## src/rtl/split_pkg.sv

```systemverilog
// split_pkg: shared types and helpers for split_result_collector.
//   idx_w()     : width of a constraint index for a given constraint count
//   red_t       : reduced result {sat, fail_idx, fail_cnt}, sized for the
//                 largest supported constraint count (64)
//   CNT_SAT_ALL : all-ones saturation pattern, sliced to the counter width
package split_pkg;

  localparam int MAX_CONS  = 64;
  localparam int MAX_IDX_W = $clog2(MAX_CONS);
  localparam int MAX_CNT_W = 64;

  // Counters stop here instead of wrapping; users take the low CNT_W bits.
  localparam logic [MAX_CNT_W-1:0] CNT_SAT_ALL = '1;

  function automatic int idx_w(input int num_cons);
    return (num_cons > 1) ? $clog2(num_cons) : 1;
  endfunction

  typedef struct packed {
    logic                 sat;
    logic [MAX_IDX_W-1:0] fail_idx;
    logic [MAX_IDX_W:0]   fail_cnt;
  } red_t;

endpackage

```

## src/rtl/split_cons_reduce.sv

```systemverilog
// split_cons_reduce: combinational reduction of one candidate's constraint bits.
//   i_cons : constraint results, bit i = constraint i satisfied
//   o_red  : sat = all bits set, fail_idx = lowest clear bit (0 if none),
//            fail_cnt = number of clear bits
module split_cons_reduce
  import split_pkg::*;
#(
  parameter int NUM_CONS = 16
) (
  input  logic [NUM_CONS-1:0] i_cons,
  output red_t                o_red
);

  localparam int CW = MAX_IDX_W + 1;

  always_comb begin
    // NOTE: every field gets a default first so no path leaves a latch behind.
    o_red     = '0;
    o_red.sat = &i_cons;
    // Scan from MSB down: the last failing bit written is the lowest one,
    // which gives the LSB-first priority without a separate found flag.
    for (int i = NUM_CONS - 1; i >= 0; i--) begin
      if (!i_cons[i]) begin
        o_red.fail_idx = MAX_IDX_W'(i);
      end
    end
    for (int i = 0; i < NUM_CONS; i++) begin
      o_red.fail_cnt = o_red.fail_cnt + CW'(!i_cons[i]);
    end
  end

endmodule

```

## src/rtl/split_result_collector.sv

```systemverilog
// split_result_collector: gathers per-candidate constraint bits from the split
// blocks and reduces them through a 2-stage valid/ready pipeline.
//   in_valid/in_ready/in_cons/in_tag     : candidate input handshake
//   out_valid/out_ready/out_tag/out_sat/out_fail_idx/out_fail_cnt : result
//   clr                                  : synchronous clear of statistics
//   pass_cnt/total_cnt                   : saturating result statistics
// Optional: define SPLIT_COLLECT_MASK_EN to add in_mask; a masked bit is
// treated as satisfied.
module split_result_collector
  import split_pkg::*;
#(
  parameter  int NUM_CONS = 16,
  parameter  int TAG_W    = 8,
  parameter  int CNT_W    = 32,
  localparam int IDX_W    = idx_w(NUM_CONS)
) (
  input  logic                clk,
  input  logic                rst_n,
  input  logic                in_valid,
  output logic                in_ready,
  input  logic [NUM_CONS-1:0] in_cons,
`ifdef SPLIT_COLLECT_MASK_EN
  input  logic [NUM_CONS-1:0] in_mask,
`endif
  input  logic [TAG_W-1:0]    in_tag,
  output logic                out_valid,
  input  logic                out_ready,
  output logic [TAG_W-1:0]    out_tag,
  output logic                out_sat,
  output logic [IDX_W-1:0]    out_fail_idx,
  output logic [IDX_W:0]      out_fail_cnt,
  input  logic                clr,
  output logic [CNT_W-1:0]    pass_cnt,
  output logic [CNT_W-1:0]    total_cnt
);

  localparam logic [CNT_W-1:0] CNT_MAX = CNT_SAT_ALL[CNT_W-1:0];

  logic                r_s1_valid;
  logic [NUM_CONS-1:0] r_s1_cons;
  logic [TAG_W-1:0]    r_s1_tag;

  logic                r_out_valid;
  logic [TAG_W-1:0]    r_out_tag;
  logic                r_out_sat;
  logic [IDX_W-1:0]    r_out_fail_idx;
  logic [IDX_W:0]      r_out_fail_cnt;

  logic [CNT_W-1:0]    r_pass_cnt;
  logic [CNT_W-1:0]    r_total_cnt;

  logic                w_in_ready;
  logic                w_in_hs;
  logic                w_s2_load;
  logic                w_out_hs;
  logic [NUM_CONS-1:0] w_in_cons_eff;
  red_t                w_red;
  logic                w_red_unused;

`ifdef SPLIT_COLLECT_MASK_EN
  // Folding the mask in at capture time makes masked bits look satisfied.
  assign w_in_cons_eff = in_cons | in_mask;
`else
  assign w_in_cons_eff = in_cons;
`endif

  // Stage 1 can take a new candidate if it is empty, or if it will drain into
  // stage 2 this cycle. Depends only on state and out_ready, never in_valid.
  assign w_in_ready = !r_s1_valid || !r_out_valid || out_ready;
  assign w_in_hs    = in_valid && w_in_ready;
  assign w_s2_load  = r_s1_valid && (!r_out_valid || out_ready);
  assign w_out_hs   = r_out_valid && out_ready;

  // NOTE: sequential state uses non-blocking assignments so every register
  // samples pre-edge values regardless of block ordering.
  always_ff @(posedge clk or negedge rst_n) begin
    if (!rst_n) begin
      r_s1_valid <= 1'b0;
    end else if (w_in_hs) begin
      r_s1_valid <= 1'b1;
    end else if (w_s2_load) begin
      r_s1_valid <= 1'b0;
    end
  end

  // NOTE: stage-1 payload needs no reset; it is only consumed under
  // r_s1_valid, which is reset.
  always_ff @(posedge clk) begin
    if (w_in_hs) begin
      r_s1_cons <= w_in_cons_eff;
      r_s1_tag  <= in_tag;
    end
  end

  split_cons_reduce #(
    .NUM_CONS (NUM_CONS)
  ) u_reduce (
    .i_cons (r_s1_cons),
    .o_red  (w_red)
  );

  // Bits above IDX_W are always zero for this NUM_CONS.
  assign w_red_unused = (|(w_red.fail_idx >> IDX_W)) || (|(w_red.fail_cnt >> (IDX_W + 1)));

  always_ff @(posedge clk or negedge rst_n) begin
    if (!rst_n) begin
      r_out_valid    <= 1'b0;
      r_out_tag      <= '0;
      r_out_sat      <= 1'b0;
      r_out_fail_idx <= '0;
      r_out_fail_cnt <= '0;
    end else if (w_s2_load) begin
      r_out_valid    <= 1'b1;
      r_out_tag      <= r_s1_tag;
      r_out_sat      <= w_red.sat;
      r_out_fail_idx <= w_red.fail_idx[IDX_W-1:0];
      r_out_fail_cnt <= w_red.fail_cnt[IDX_W:0];
    end else if (out_ready) begin
      r_out_valid    <= 1'b0;
    end
  end

  // clr wins over a coincident handshake: that result is not counted.
  always_ff @(posedge clk or negedge rst_n) begin
    if (!rst_n) begin
      r_pass_cnt  <= '0;
      r_total_cnt <= '0;
    end else if (clr) begin
      r_pass_cnt  <= '0;
      r_total_cnt <= '0;
    end else if (w_out_hs) begin
      if (r_total_cnt != CNT_MAX) begin
        r_total_cnt <= r_total_cnt + CNT_W'(1);
      end
      if (r_out_sat && (r_pass_cnt != CNT_MAX)) begin
        r_pass_cnt <= r_pass_cnt + CNT_W'(1);
      end
    end
  end

  assign in_ready     = w_in_ready;
  assign out_valid    = r_out_valid;
  assign out_tag      = r_out_tag;
  assign out_sat      = r_out_sat;
  assign out_fail_idx = r_out_fail_idx;
  assign out_fail_cnt = r_out_fail_cnt;
  assign pass_cnt     = r_pass_cnt;
  assign total_cnt    = r_total_cnt;

endmodule

```

## config.mk

```make
export PLATFORM = asap7
export DESIGN_NAME = split_result_collector
export DESIGN_NICKNAME = d
export VERILOG_FILES = /design/src/rtl/split_pkg.sv /design/src/rtl/split_cons_reduce.sv /design/src/rtl/split_result_collector.sv
export SDC_FILE = /design/constraint.sdc
export NUM_CORES = 1
export LEC_CHECK = 0
export BUFFER_PORTS_ARGS = -buffer_cell BUFx4_ASAP7_75t_R
export CAP_MARGIN = 20
export CORE_MARGIN = 2
export CORE_UTILIZATION = 46
export CORNER = WC
export CTS_BUF_LIST = BUFx4_ASAP7_75t_R
export DETAILED_ROUTE_END_ITERATION = 6
export PLACE_DENSITY = 0.69
export SETUP_SLACK_MARGIN = 15.0
export SLEW_MARGIN = 20
export SYNTH_ARGS = -nofsm -noshare
export SYNTH_HDL_FRONTEND = slang
export SYNTH_SLANG_ARGS = --single-unit
```

## constraint.sdc

```tcl
# times in ps, capacitances in fF
create_clock -name clk -period 1060 [get_ports clk]
set_input_delay 106 -clock clk [delete_from_list [all_inputs] [get_ports clk]]
set_output_delay 106 -clock clk [all_outputs]
set_load 10 [all_outputs]
```

# Word level (Yosys, flattened, before mapping)
# Index checks and enable logic that the tools add are counted.
# totals
ff_bits	108
inputBits	29
wordCells	88
output_inout_bits	84
# classes
add_sub_neg	17
eq_ne	2
n_mux	26
n_reduce_logical	33
# ops
operator	count
2-to-1 mux 32 bit	6
adder 5 x 1 -> 5 bit	14
adder 32 x 1 -> 32 bit (second input constant)	2
2-to-1 mux 4 bit	16
inequality test 32 bit (second input constant)	2
logical NOT 1 bit	18
AND reduction 16 bit	1
nonzero test 2 bit	5
logical AND 1 bit	4
2-to-1 mux 1 bit	4
AND reduction 2 bit	2
logical OR 1 bit	3
adder 1 x 1 -> 2 bit	1

# Logic depth before layout (Yosys ltp)
# Gate-level depths: netlist of the first run.
# depth
ltp_word	16
depth_mapped	12
mapped_depth_nobuf	12

# By module
# From an unflattened synthesis of the first run, not the netlist that was laid out.
# unflattened
hier_cells	689
hier_area_um2	90.994
# modules_own_cells
module	seq_area_each_um2	area_per_inst_um2	n_inst	cells_each
split_result_collector	38.841	83.733	1	623
split_cons_reduce	0.000	7.261	1	66

# Worst setup path before layout of the first run
# Ideal clock, no wire load.
# synth_path
kind	register to register
startpoint	register r_s1_cons[0]
endpoint	register r_out_fail_cnt[2] (netlist: out_fail_cnt[2])
n_path_buf	0
path_stages_with_launch	13
synth_period_minus_slack_ps	897.5
setup_slack_ps	162.5
setup_ps	34.8
t_required_ps	1025.2
t_arrival_ps	862.7
path_cell_list	DFFHQNx1 > XNOR2x2 > FAx1 > FAx1 > FAx1 > INVx1 > FAx1 > FAx1 > FAx1 > XNOR2x2 > XNOR2x2 > XNOR2x2 > AO21x1
# synth_between
elab_chain_cells	16
# synth_rtl
item	line_no	source
start, declared	split_result_collector.sv:40	logic [NUM_CONS-1:0] r_s1_cons;
start signal, assigned	split_result_collector.sv:90	r_s1_cons <= w_in_cons_eff;
logical NOT 1 bit	-	
adder 1 x 1 -> 2 bit	split_cons_reduce.sv:28	o_red.fail_cnt = o_red.fail_cnt + CW'(!i_cons[i]);
adder 5 x 1 -> 5 bit (14 in series)	split_cons_reduce.sv:28	
end signal, assigned	split_result_collector.sv:117	r_out_fail_cnt <= w_red.fail_cnt[IDX_W:0];
end, declared	split_result_collector.sv:47	logic [IDX_W:0] r_out_fail_cnt;
# Every way passes these cells.
# A chain may end at the register's enable or synchronous reset.

# Final worst setup path of the first run
# Ends and elaborated chain as after synthesis.

==> results of run 1 <==
-- worst max-delay path by stage --
stage / to / from / depth (start not counted)
2_1_floorplan: out_fail_cnt[2] / r_s1_cons[0] / 12
3_3_place_gp: out_fail_cnt[2] / r_s1_cons[0] / 12
3_5_place_dp: out_fail_cnt[2] / r_s1_cons[0] / 12
4_1_cts: out_fail_cnt[2] / r_s1_cons[0] / 12
5_1_grt: out_fail_cnt[2] / r_s1_cons[0] / 12
6_report: out_fail_cnt[2] / r_s1_cons[0] / 12
-- sequential cells by signal, indices dropped and copies added, names as in the netlist --
| register | cells |
|---|---|
| out_sat | 1 |
| pass_cnt | 32 |
| r_s1_valid | 1 |
| out_fail_idx | 4 |
| out_tag | 8 |
| r_s1_tag | 8 |
| out_fail_cnt | 5 |
| total_cnt | 32 |
| out_valid | 1 |
| r_s1_cons | 16 |
-- cells in the final DEF (no fill, tap or decap), types with 3 or more instances in the layout --
| cell | synthesis | final |
|---|---|---|
| AND3x2 | 5 | 5 |
| NAND2x1 | 31 | 31 |
| AO21x1 | 47 | 47 |
| AND2x2 | 17 | 17 |
| OAI21x1 | 21 | 21 |
| INVx1 | 107 | 108 |
| AO31x2 | 3 | 3 |
| XNOR2x1 | 3 | 3 |
| FAx1 | 10 | 10 |
| OR2x2 | 14 | 14 |
| OA21x2 | 13 | 13 |
| OR5x1 | 13 | 13 |
| INVx2 | 0 | 3 |
| DFFASRHQNx1 | 84 | 84 |
| BUFx2 | 29 | 4 |
| BUFx4 | 0 | 124 |
| OR3x1 | 37 | 37 |
| NOR2x1 | 38 | 38 |
| OR4x1 | 21 | 21 |
| AND3x1 | 31 | 31 |
| AOI21x1 | 5 | 5 |
| XNOR2x2 | 15 | 15 |
| OAI22x1 | 4 | 4 |
| OA211x2 | 13 | 13 |
| DFFHQNx1 | 24 | 24 |
| TIEHIx1 | 1 | 84 |
-- Yosys cell counts --
cell type / n
OA21x2: 13
AOI221x1: 1
AO31x2: 3
OAI21x1: 21
OA211x2: 13
AND3x2: 5
OR5x2: 1
XNOR2x2: 15
DFFASRHQNx1: 84
AND2x4: 1
OR5x1: 13
OR4x2: 1
NAND3x1: 1
BUFx6f: 1
FAx1: 10
TIEHIx1: 1
AOI211x1: 2
DFFHQNx1: 24
AO21x1: 47
AO221x1: 1
BUFx2: 29
NOR2x2: 1
NOR2x1: 38
INVx1: 107
AO22x1: 1
OR4x1: 21
NOR3x1: 2
OR3x2: 2
XNOR2x1: 3
AOI21x1: 5
OR2x2: 14
OAI22x1: 4
NAND2x1: 31
AO211x2: 1
BUFx3: 5
AND2x2: 17
AND3x1: 31
OR3x1: 37
AND4x1: 2
MAJx2: 1
-- layout make-up --
cell class              instances  area (um^2)  area share
flip-flops and latches        108         38.8       0.383
multi-input cells             359         37.7       0.372
repair buffers                118         12.1       0.119
inverters                     107         4.69      0.0463
tie cells                      84         3.67      0.0363
well taps                      98         2.86      0.0282
clock buffers                  12         1.22      0.0121
clock inverters                 4        0.204     0.00201
-- power breakdown --
group | internal (uW) | switching, uW | total [uW]
combinational | 47.6 | 55.8 | 104
sequential | 76.1 | 5.80 | 82.1
clock | 16.6 | 28.9 | 45.5
-- metrics by stage --
stage          hold WS [ps]  cell area, um^2  utilization  power [uW]  setup WS, ps
2_1_floorplan          77.8             87.6            -         172           162
3_3_place_gp           83.2             99.5        0.559         187           124
3_5_place_dp           82.6             99.9        0.561         189           104
4_1_cts                26.7              101        0.569         233          98.5
5_1_grt                22.1              101        0.569         241          61.8
6_report               30.3              101        0.569         232           103
-- cells by family (layout without fill, tap and decap cells) --
group / after synthesis / count (layout) / share of synthesized area
xor+xnor: 18 / 18 / 0.0349
flops: 108 / 108 / 0.462
compound gates: 112 / 112 / 0.147
fa+ha+maj: 11 / 11 / 0.0259
simple gates: 218 / 218 / 0.242
buf+inv: 142 / 241 / 0.0878
other cells: 1 / 84 / 0.000521
-- per-layer routing --
layer | GRT usage | vias to the layer above | routed length [um]
M1 | - | 2244 | -
M2 | 0.153 | 3219 | 655
M3 | 0.133 | 341 | 814
M4 | 0.0330 | 76 | 193
M5 | 0.0221 | 0 | 61
M6 | 0 | 0 | 0
M7 | 0 | - | 0
-- worst reg2reg max path, stage by stage (launching register included) --
cell      delay (ps)
DFFHQNx1         112
XNOR2x2           71
FAx1              95
FAx1             122
FAx1             108
INVx1             28
FAx1              93
FAx1              76
FAx1              48
XNOR2x2           56
XNOR2x2           53
XNOR2x2           43
AO21x1            26
==> flow_summary.yaml, run 1 <==
status:
  status: "finished, final reports clean"
layout:
  nets: 826
  diodes: 0
  stdcell_count: 890
  syn_to_final_growth_pct: 20.6
  fill_cells: 957
  drive_gt1_frac: 0.279
grt:
  track_usage: 0.0693
  overflow: 0
  grt_max_degree: 47
  grt_pass1_wl_um: 2790
  grt_pass1_vias: 5513
setup_path:
  timing.rr.start: "r_s1_cons[0]"
  r2r_setup_slack_ps: 103
  timing_worst_setup_path_type: "reg -> reg"
  path_max_fanout: 6
  r2r_cells: 12
  cp_top_family: "adder cells"
  worst-path-buf-inv: 1
  crit_path_start_kind: "register"
  arrival_ps: 1027
  r2r-end: "out_fail_cnt[2]"
  crit_chain: "XNOR2x2 > FAx1 > FAx1 > FAx1 > INVx1 > FAx1 > FAx1 > FAx1 > XNOR2x2 > XNOR2x2 > XNOR2x2 > AO21x1"
  crit_path_frequent_cell: "FAx1"
  cp-end-kind: "register"
  critPathMaxStageDelay_ps: 122
  slowest_stage: "FAx1"
  required_ps: 1130
synth:
  synth_top_area_frac: 0.379
  synthCells: 610
  yosys_warnings: 1
  yosysSeqAreaShare: 0.462
  syn_avg_cell_area_um2: 0.138
  netlist_area_um2: 84.0
  ys_types: 40
  synth-seq-cells: 108
  yosys.area.top_type: "DFFASRHQNx1"
  synth.area.top_cells: "DFFASRHQNx1 38%, DFFHQNx1 8.3%, INVx1 5.6%, AO21x1 4.9%, NOR2x1 4.0%"
timing:
  setup_tns_ps: 0
  fin_crit_ps: 957
  post-route-period-util: 0.902
  rsz0062_at_grt: "no"
  setup_viol: 0
  fmax_mhz: 1050
  worstMarginPinSlew_ps: 223
  skew_ps: 7.88
  maxSlewViolCount: 0
  hold_viol: 0
  maxSlewHeadroom: 0.302
routing:
  ant_nets: 0
  num_vias: 5880
  drtIter0Drc: 135
  first_pass_iters: 4
  drc: 0
  wl_um: 1730
  vias_per_cell: 6.61
  routedWlPerCell_um: 1.94
placement:
  portBuffers: 112
  dp_cells: 874
  dp_hpwl_um: 1340
  gp_congestion: 0.552
power:
  p_leak_uw: 1.20
  p_per_area_mw_per_mm2: 2290
  ir_drop_v: 0.000932
flow_run:
  maxCapViolations: 0
floorplanning:
  rows: 49
  core_um2: 178
  start_util: 0.472
  io_pins: 113
  fp.dieW_um: 17.5
  dieArea_um2: 307
  dieHeight_um: 17.5
clocking:
  cts.repair.resized: 0
  h-tree-depth: 3
  cts-root-buf: "BUFx4"
  clk_path_buf_depth: 2
  clock_latency_ps: 98
  cts_tree: "built"
  clkTransAtPathRegs_ps: 44
  numCtsBuffers: 9
  postCtsSetupBuffers: 0
  cts_sinks: 108
  hold_buffers: 0
worst_hold_path:
  hold_path_class: "in -> async"
Power figures use the tool's default switching activity.
==> run 2: changes to the inputs <==
--- a/config.mk
+++ b/config.mk
@@ -5,6 +5,7 @@
 export SDC_FILE = /design/constraint.sdc
 export NUM_CORES = 1
 export LEC_CHECK = 0
+export ABC_AREA = 1
 export BUFFER_PORTS_ARGS = -buffer_cell BUFx4_ASAP7_75t_R
 export CAP_MARGIN = 20
 export CORE_MARGIN = 2
@@ -12,7 +13,7 @@
 export CORNER = WC
 export CTS_BUF_LIST = BUFx4_ASAP7_75t_R
 export DETAILED_ROUTE_END_ITERATION = 6
-export PLACE_DENSITY = 0.69
+export PLACE_DENSITY = 0.68
 export SETUP_SLACK_MARGIN = 15.0
 export SLEW_MARGIN = 20
 export SYNTH_ARGS = -nofsm -noshare
==> flow_summary.yaml, run 2 <==
timing:
  setup_tns_ps: 0
  hold_viol: 0
  fin_crit_ps: 915
  skew_ps: 8.07
  rsz0062_at_grt: "no"
  setup_viol: 0
  maxSlewViolCount: 0
  worst_slack_ps: 145
  worstMarginPinSlew_ps: 209
  fmax_mhz: 1090
  post-route-period-util: 0.863
  maxSlewHeadroom: 0.348
setup_path:
  cp-end-kind: "register"
  arrival_ps: 981
  required_ps: 1127
  path_max_fanout: 5
  timing.rr.start: "r_s1_cons[1]"
  r2r_setup_slack_ps: 145
  crit_path_start_kind: "register"
  r2r-end: "out_fail_cnt[3]"
  timing_worst_setup_path_type: "reg -> reg"
  r2r_cells: 12
power:
  switching_power_uw: 100
  p_comb_frac: 0.455
  p_per_area_mw_per_mm2: 2100
  p_leak_uw: 1.30
  clockPowerShare: 0.203
  sw_frac_of_total: 0.416
  ir_drop_v: 0.00130
  p_seq_frac: 0.342
  p_int_uw: 140
synth:
  synth_most_common_cell: "INVx1"
  netlist_area_um2: 96.6
  synth_flop_cell: "DFFASRHQNx1"
  syn_avg_cell_area_um2: 0.135
  yosys_warnings: 1
  ys_types: 36
  synth-seq-cells: 108
  async_flop_share: 0.778
  synth.area.top_cells: "DFFASRHQNx1 33%, NOR2x1 7.9%, DFFHQNx1 7.2%, INVx1 5.4%, OAI21x1 5.4%"
  yosysSeqAreaShare: 0.402
  synthCells: 717
  synth_top_area_frac: 0.330
  synth_common_cells: "120 x INVx1, 87 x NOR2x1, 84 x DFFASRHQNx1"
  yosys.area.top_type: "DFFASRHQNx1"
floorplanning:
  dieArea_um2: 342
  dieHeight_um: 18.5
  start_util: 0.468
  rows: 53
  fp.dieW_um: 18.5
  core_um2: 206
  io_pins: 113
clocking:
  cts_sinks: 108
  cts.repair.resized: 0
  cts_tree: "built"
  cts-root-buf: "BUFx4"
  clkTransAtPathRegs_ps: 50
  numCtsBuffers: 9
  h-tree-depth: 3
  postCtsSetupBuffers: 0
  clock_latency_ps: 100
  hold_buffers: 0
  clk_path_buf_depth: 2
layout:
  regArea_um2: 38.8
  fill_cells: 1162
  finish.instance_area_um2: 115
  stdcell_count: 1018
  nets: 946
  final_common_cell: "BUFx4"
  diodes: 0
  drive_gt1_frac: 0.261
  syn_to_final_growth_pct: 18.8
  multiInputGateArea_um2: 49.1
  final_cell_mix: "123 x BUFx4, 119 x INVx1, 87 x NOR2x1, 84 x DFFASRHQNx1, 84 x TIEHIx1"
grt:
  grt_max_degree: 56
  grt_pass1_wl_um: 3050
  grt_pass1_vias: 6103
  track_usage: 0.0672
  overflow: 0
routing:
  first_pass_iters: 4
  ant_nets: 0
  routedWlPerCell_um: 1.83
  vias_per_cell: 6.27
  wl_um: 1860
  drtIter0Drc: 95
  num_vias: 6378
  drc: 0
placement:
  gp_congestion: 0.547
  portBuffers: 112
  dp_hpwl_um: 1440
  pre_cts_slack_ps: 151
  postPlaceCellArea_um2: 113
  dp_cells: 1002
status:
  status: "finished, final reports clean"
worst_hold_path:
  hold_path_class: "in -> async"
flow_run:
  maxCapViolations: 0
[run 2: changes by cell type in the layout (fill, tap and decap cells not counted), moves of 13 or more]
cell     before  now
NOR2x1       38   87
OR3x1        37    6
AOI21x1       5   33
OAI21x1      21   45
OR4x1        21    1
NOR2x2        1   19
INVx2         3   20
AND3x1       31   45
OR2x2        14    0
OA211x2      13    0
OR5x1        13    0
XNOR2x2      15    2
[run 2: power by group through the flow]
stage / clock [uW] / combinational (uW) / sequential (uW)
6_report: 49.1 / 110 / 82.6
5_1_grt: 53.0 / 115 / 83.2
4_1_cts: 50.3 / 111 / 82.7
3_5_place_dp: 0 / 111 / 85.1
3_3_place_gp: 0 / 110 / 85.0
2_1_floorplan: 0 / 93.8 / 84.4
[run 2: cells by family after synthesis]
logic type / Yosys count / share of synthesized area
buffers and inverters: 164 / 0.0893
XOR/XNOR: 9 / 0.0149
adder cells (fa/ha/maj): 12 / 0.0238
other: 1 / 0.000453
flip-flops: 108 / 0.402
AO/OA/AOI/OAI: 158 / 0.178
AND/OR/NAND/NOR: 265 / 0.291
[run 2: worst max-delay path, stage by stage (launching register included)]
cell and delay [ps]:
DFFHQNx1 115, XNOR2x2 69, FAx1 101, FAx1 123
FAx1 111, INVx1 29, FAx1 86, FAx1 70
INVx1 25, MAJx2 44, MAJx2 45, AO21x1 39
OAI22x1 22
[run 2: worst max path at each step]
stage / from / to / slack, ps / cells after the start
after floorplan: r_s1_cons[1] / out_fail_cnt[3] / 204 / 12
after global placement: r_s1_cons[1] / out_fail_cnt[3] / 164 / 12
after detailed placement: r_s1_cons[1] / out_fail_cnt[3] / 151 / 12
after CTS: r_s1_cons[1] / out_fail_cnt[3] / 142 / 12
after global routing: r_s1_cons[1] / out_fail_cnt[3] / 96 / 12
final: r_s1_cons[1] / out_fail_cnt[3] / 145 / 12
[run 2: layout make-up]
| class | count | area share |
|---|---|---|
| Tie cell | 84 | 0.0320 |
| Clock inverter | 5 | 0.00394 |
| Sequential cell | 108 | 0.338 |
| Timing Repair Buffer | 120 | 0.105 |
| Tap cell | 106 | 0.0269 |
| Multi-Input combinational cell | 444 | 0.428 |
| Inverter | 140 | 0.0561 |
| Clock buffer | 11 | 0.00978 |
[run 2: routing by layer]
layer / track usage / wire, um / up-vias
M7: 0 / 0 / -
M6: 0 / 0 / 0
M5: 0.0158 / 48 / 0
M4: 0.0311 / 178 / 64
M3: 0.137 / 918 / 258
M2: 0.143 / 714 / 3522
M1: - / - / 2534
[run 2: metrics by stage]
step | hold WS, ps | utilization | total power [uW]
after floorplan | 77.8 | - | 178
after global placement | 83.9 | 0.549 | 195
after detailed placement | 85.2 | 0.549 | 196
after CTS | 37.0 | 0.556 | 244
after global routing | 32.5 | 0.556 | 252
final | 39.4 | 0.556 | 241
==> run 3: changes to the inputs <==
--- a/config.mk
+++ b/config.mk
@@ -13,9 +13,11 @@
 export CORNER = WC
 export CTS_BUF_LIST = BUFx4_ASAP7_75t_R
 export DETAILED_ROUTE_END_ITERATION = 6
-export PLACE_DENSITY = 0.68
+export PLACE_DENSITY = 0.67
 export SETUP_SLACK_MARGIN = 15.0
 export SLEW_MARGIN = 20
 export SYNTH_ARGS = -nofsm -noshare
 export SYNTH_HDL_FRONTEND = slang
+export SYNTH_HIERARCHICAL = 1
+export SYNTH_MINIMUM_KEEP_SIZE = 0
 export SYNTH_SLANG_ARGS = --single-unit
==> flow_summary.yaml, run 3 <==
status:
  status: "finished, final reports clean"
floorplanning:
  dieHeight_um: 19.9
  fp.dieW_um: 19.9
  start_util: 0.469
  core_um2: 247
  dieArea_um2: 395
  io_pins: 113
  rows: 58
synth:
  syn_avg_cell_area_um2: 0.126
  netlist_area_um2: 116
  synthCells: 922
  yosys_warnings: 33
worst_hold_path:
  hold_path_class: "in -> reg"
  holdPathEnd: "r_s1_valid"
  hold_depth: 2
  min-delay-start: "in_valid"
setup_path:
  arrival_ps: 904
  r2r_cells: 11
  cp-end-kind: "register"
  crit_path_frequent_cell: "FAx1"
  worst-path-buf-inv: 2
  path_max_fanout: 3
  timing.rr.start: "r_s1_cons[5]"
  cp_top_family: "adder cells"
  r2r-end: "out_fail_cnt[3]"
  critPathMaxStageDelay_ps: 126
  required_ps: 1143
  crit_path_start_kind: "register"
  slowest_stage: "FAx1"
  timing_worst_setup_path_type: "reg -> reg"
  crit_chain: "INVx1 > FAx1 > FAx1 > FAx1 > INVx1 > FAx1 > AND2x4 > MAJx2 > AOI21x1 > XOR2x1 > OA21x2"
  r2r_setup_slack_ps: 238
routing:
  drc: 0
  drtIter0Drc: 243
  vias_per_cell: 6.53
  routedWlPerCell_um: 2.01
  ant_nets: 0
  wl_um: 2460
  num_vias: 7990
  first_pass_iters: 3
power:
  p_comb_frac: 0.498
  p_int_uw: 159
  ir_drop_v: 0.00121
  p_per_area_mw_per_mm2: 2140
  p_leak_uw: 1.48
  sw_frac_of_total: 0.444
  switching_power_uw: 128
  p_seq_frac: 0.315
  clockPowerShare: 0.187
timing:
  rsz0062_at_grt: "no"
  fmax_mhz: 1220
  worst_slack_ps: 238
  skew_ps: 9.36
  setup_viol: 0
  setup_tns_ps: 0
  worstMarginPinSlew_ps: 231
  fin_crit_ps: 822
  maxSlewViolCount: 0
  post-route-period-util: 0.775
  hold_viol: 0
  maxSlewHeadroom: 0.277
clocking:
  hold_buffers: 0
  postCtsSetupBuffers: 0
  cts_tree: "built"
  cts_sinks: 108
  cts.repair.resized: 0
  clkTransAtPathRegs_ps: 57
  clk_path_buf_depth: 2
  clock_latency_ps: 103
  numCtsBuffers: 9
  h-tree-depth: 3
  cts-root-buf: "BUFx4"
layout:
  multiInputGateArea_um2: 67.5
  diodes: 0
  finish.instance_area_um2: 135
  fill_cells: 1381
  nets: 1142
  drive_gt1_frac: 0.206
  final_common_cell: "NOR2x1"
  syn_to_final_growth_pct: 16.4
  regArea_um2: 38.8
  final_cell_mix: "149 x NOR2x1, 144 x NAND2x1, 140 x INVx1, 121 x BUFx4, 111 x OAI21x1"
placement:
  portBuffers: 112
  postPlaceCellArea_um2: 132
  pre_cts_slack_ps: 239
  dp_hpwl_um: 1890
  gp_congestion: 0.555
grt:
  grt_pass1_wl_um: 3900
  track_usage: 0.0760
  grt_max_degree: 54
  overflow: 0
  grt_pass1_vias: 7372
flow_run:
  maxCapViolations: 0
run 3: layer usage:
layer | vias up | track usage | wire [um]
M1 | 3126 | - | -
M2 | 4502 | 0.179 | 1020
M3 | 300 | 0.151 | 1190
M4 | 62 | 0.0264 | 187
M5 | 0 | 0.0141 | 58
M6 | 0 | 0 | 0
M7 | - | 0 | 0
run 3: worst max-delay path by stage:
| stage | start | end | depth (start not counted) |
|---|---|---|---|
| CTS | r_s1_cons[5] | out_fail_cnt[3] | 11 |
| floorplan | r_s1_cons[5] | out_fail_cnt[3] | 11 |
| detailed placement | r_s1_cons[5] | out_fail_cnt[3] | 11 |
| global placement | r_s1_cons[8] | out_fail_cnt[3] | 11 |
| global route | r_s1_cons[5] | out_fail_cnt[3] | 11 |
| finish | r_s1_cons[5] | out_fail_cnt[3] | 11 |
run 3: area by class of cell:
type	instances	area share
tap	116	0.0251
clock inverter	7	0.0102
sequential	108	0.288
tie	84	0.0272
inverter	145	0.0481
clock buffer	9	0.00681
timing repair buffer	122	0.0938
multi-input combinational	633	0.501
run 3: metrics by stage:
| step | hold slack (ps) | std cells | util | power [uW] |
|---|---|---|---|---|
| global route | 20.8 | 1224 | 0.546 | 301 |
| finish | 31.5 | 1224 | 0.546 | 289 |
| global placement | 92.6 | 1204 | 0.534 | 236 |
| floorplan | 77.8 | 1004 | - | 216 |
| detailed placement | 93.0 | 1204 | 0.534 | 237 |
| CTS | 25.7 | 1220 | 0.543 | 291 |
run 3: power groups by stage:
stage                     clock network [uW]  registers (uW)  logic [uW]
final                                   54.1            90.9         144
after global routing                    57.8            91.8         151
after CTS                               55.6            91.1         144
after detailed placement                   0            93.4         144
after global placement                     0            93.4         143
after floorplan                            0            91.7         124
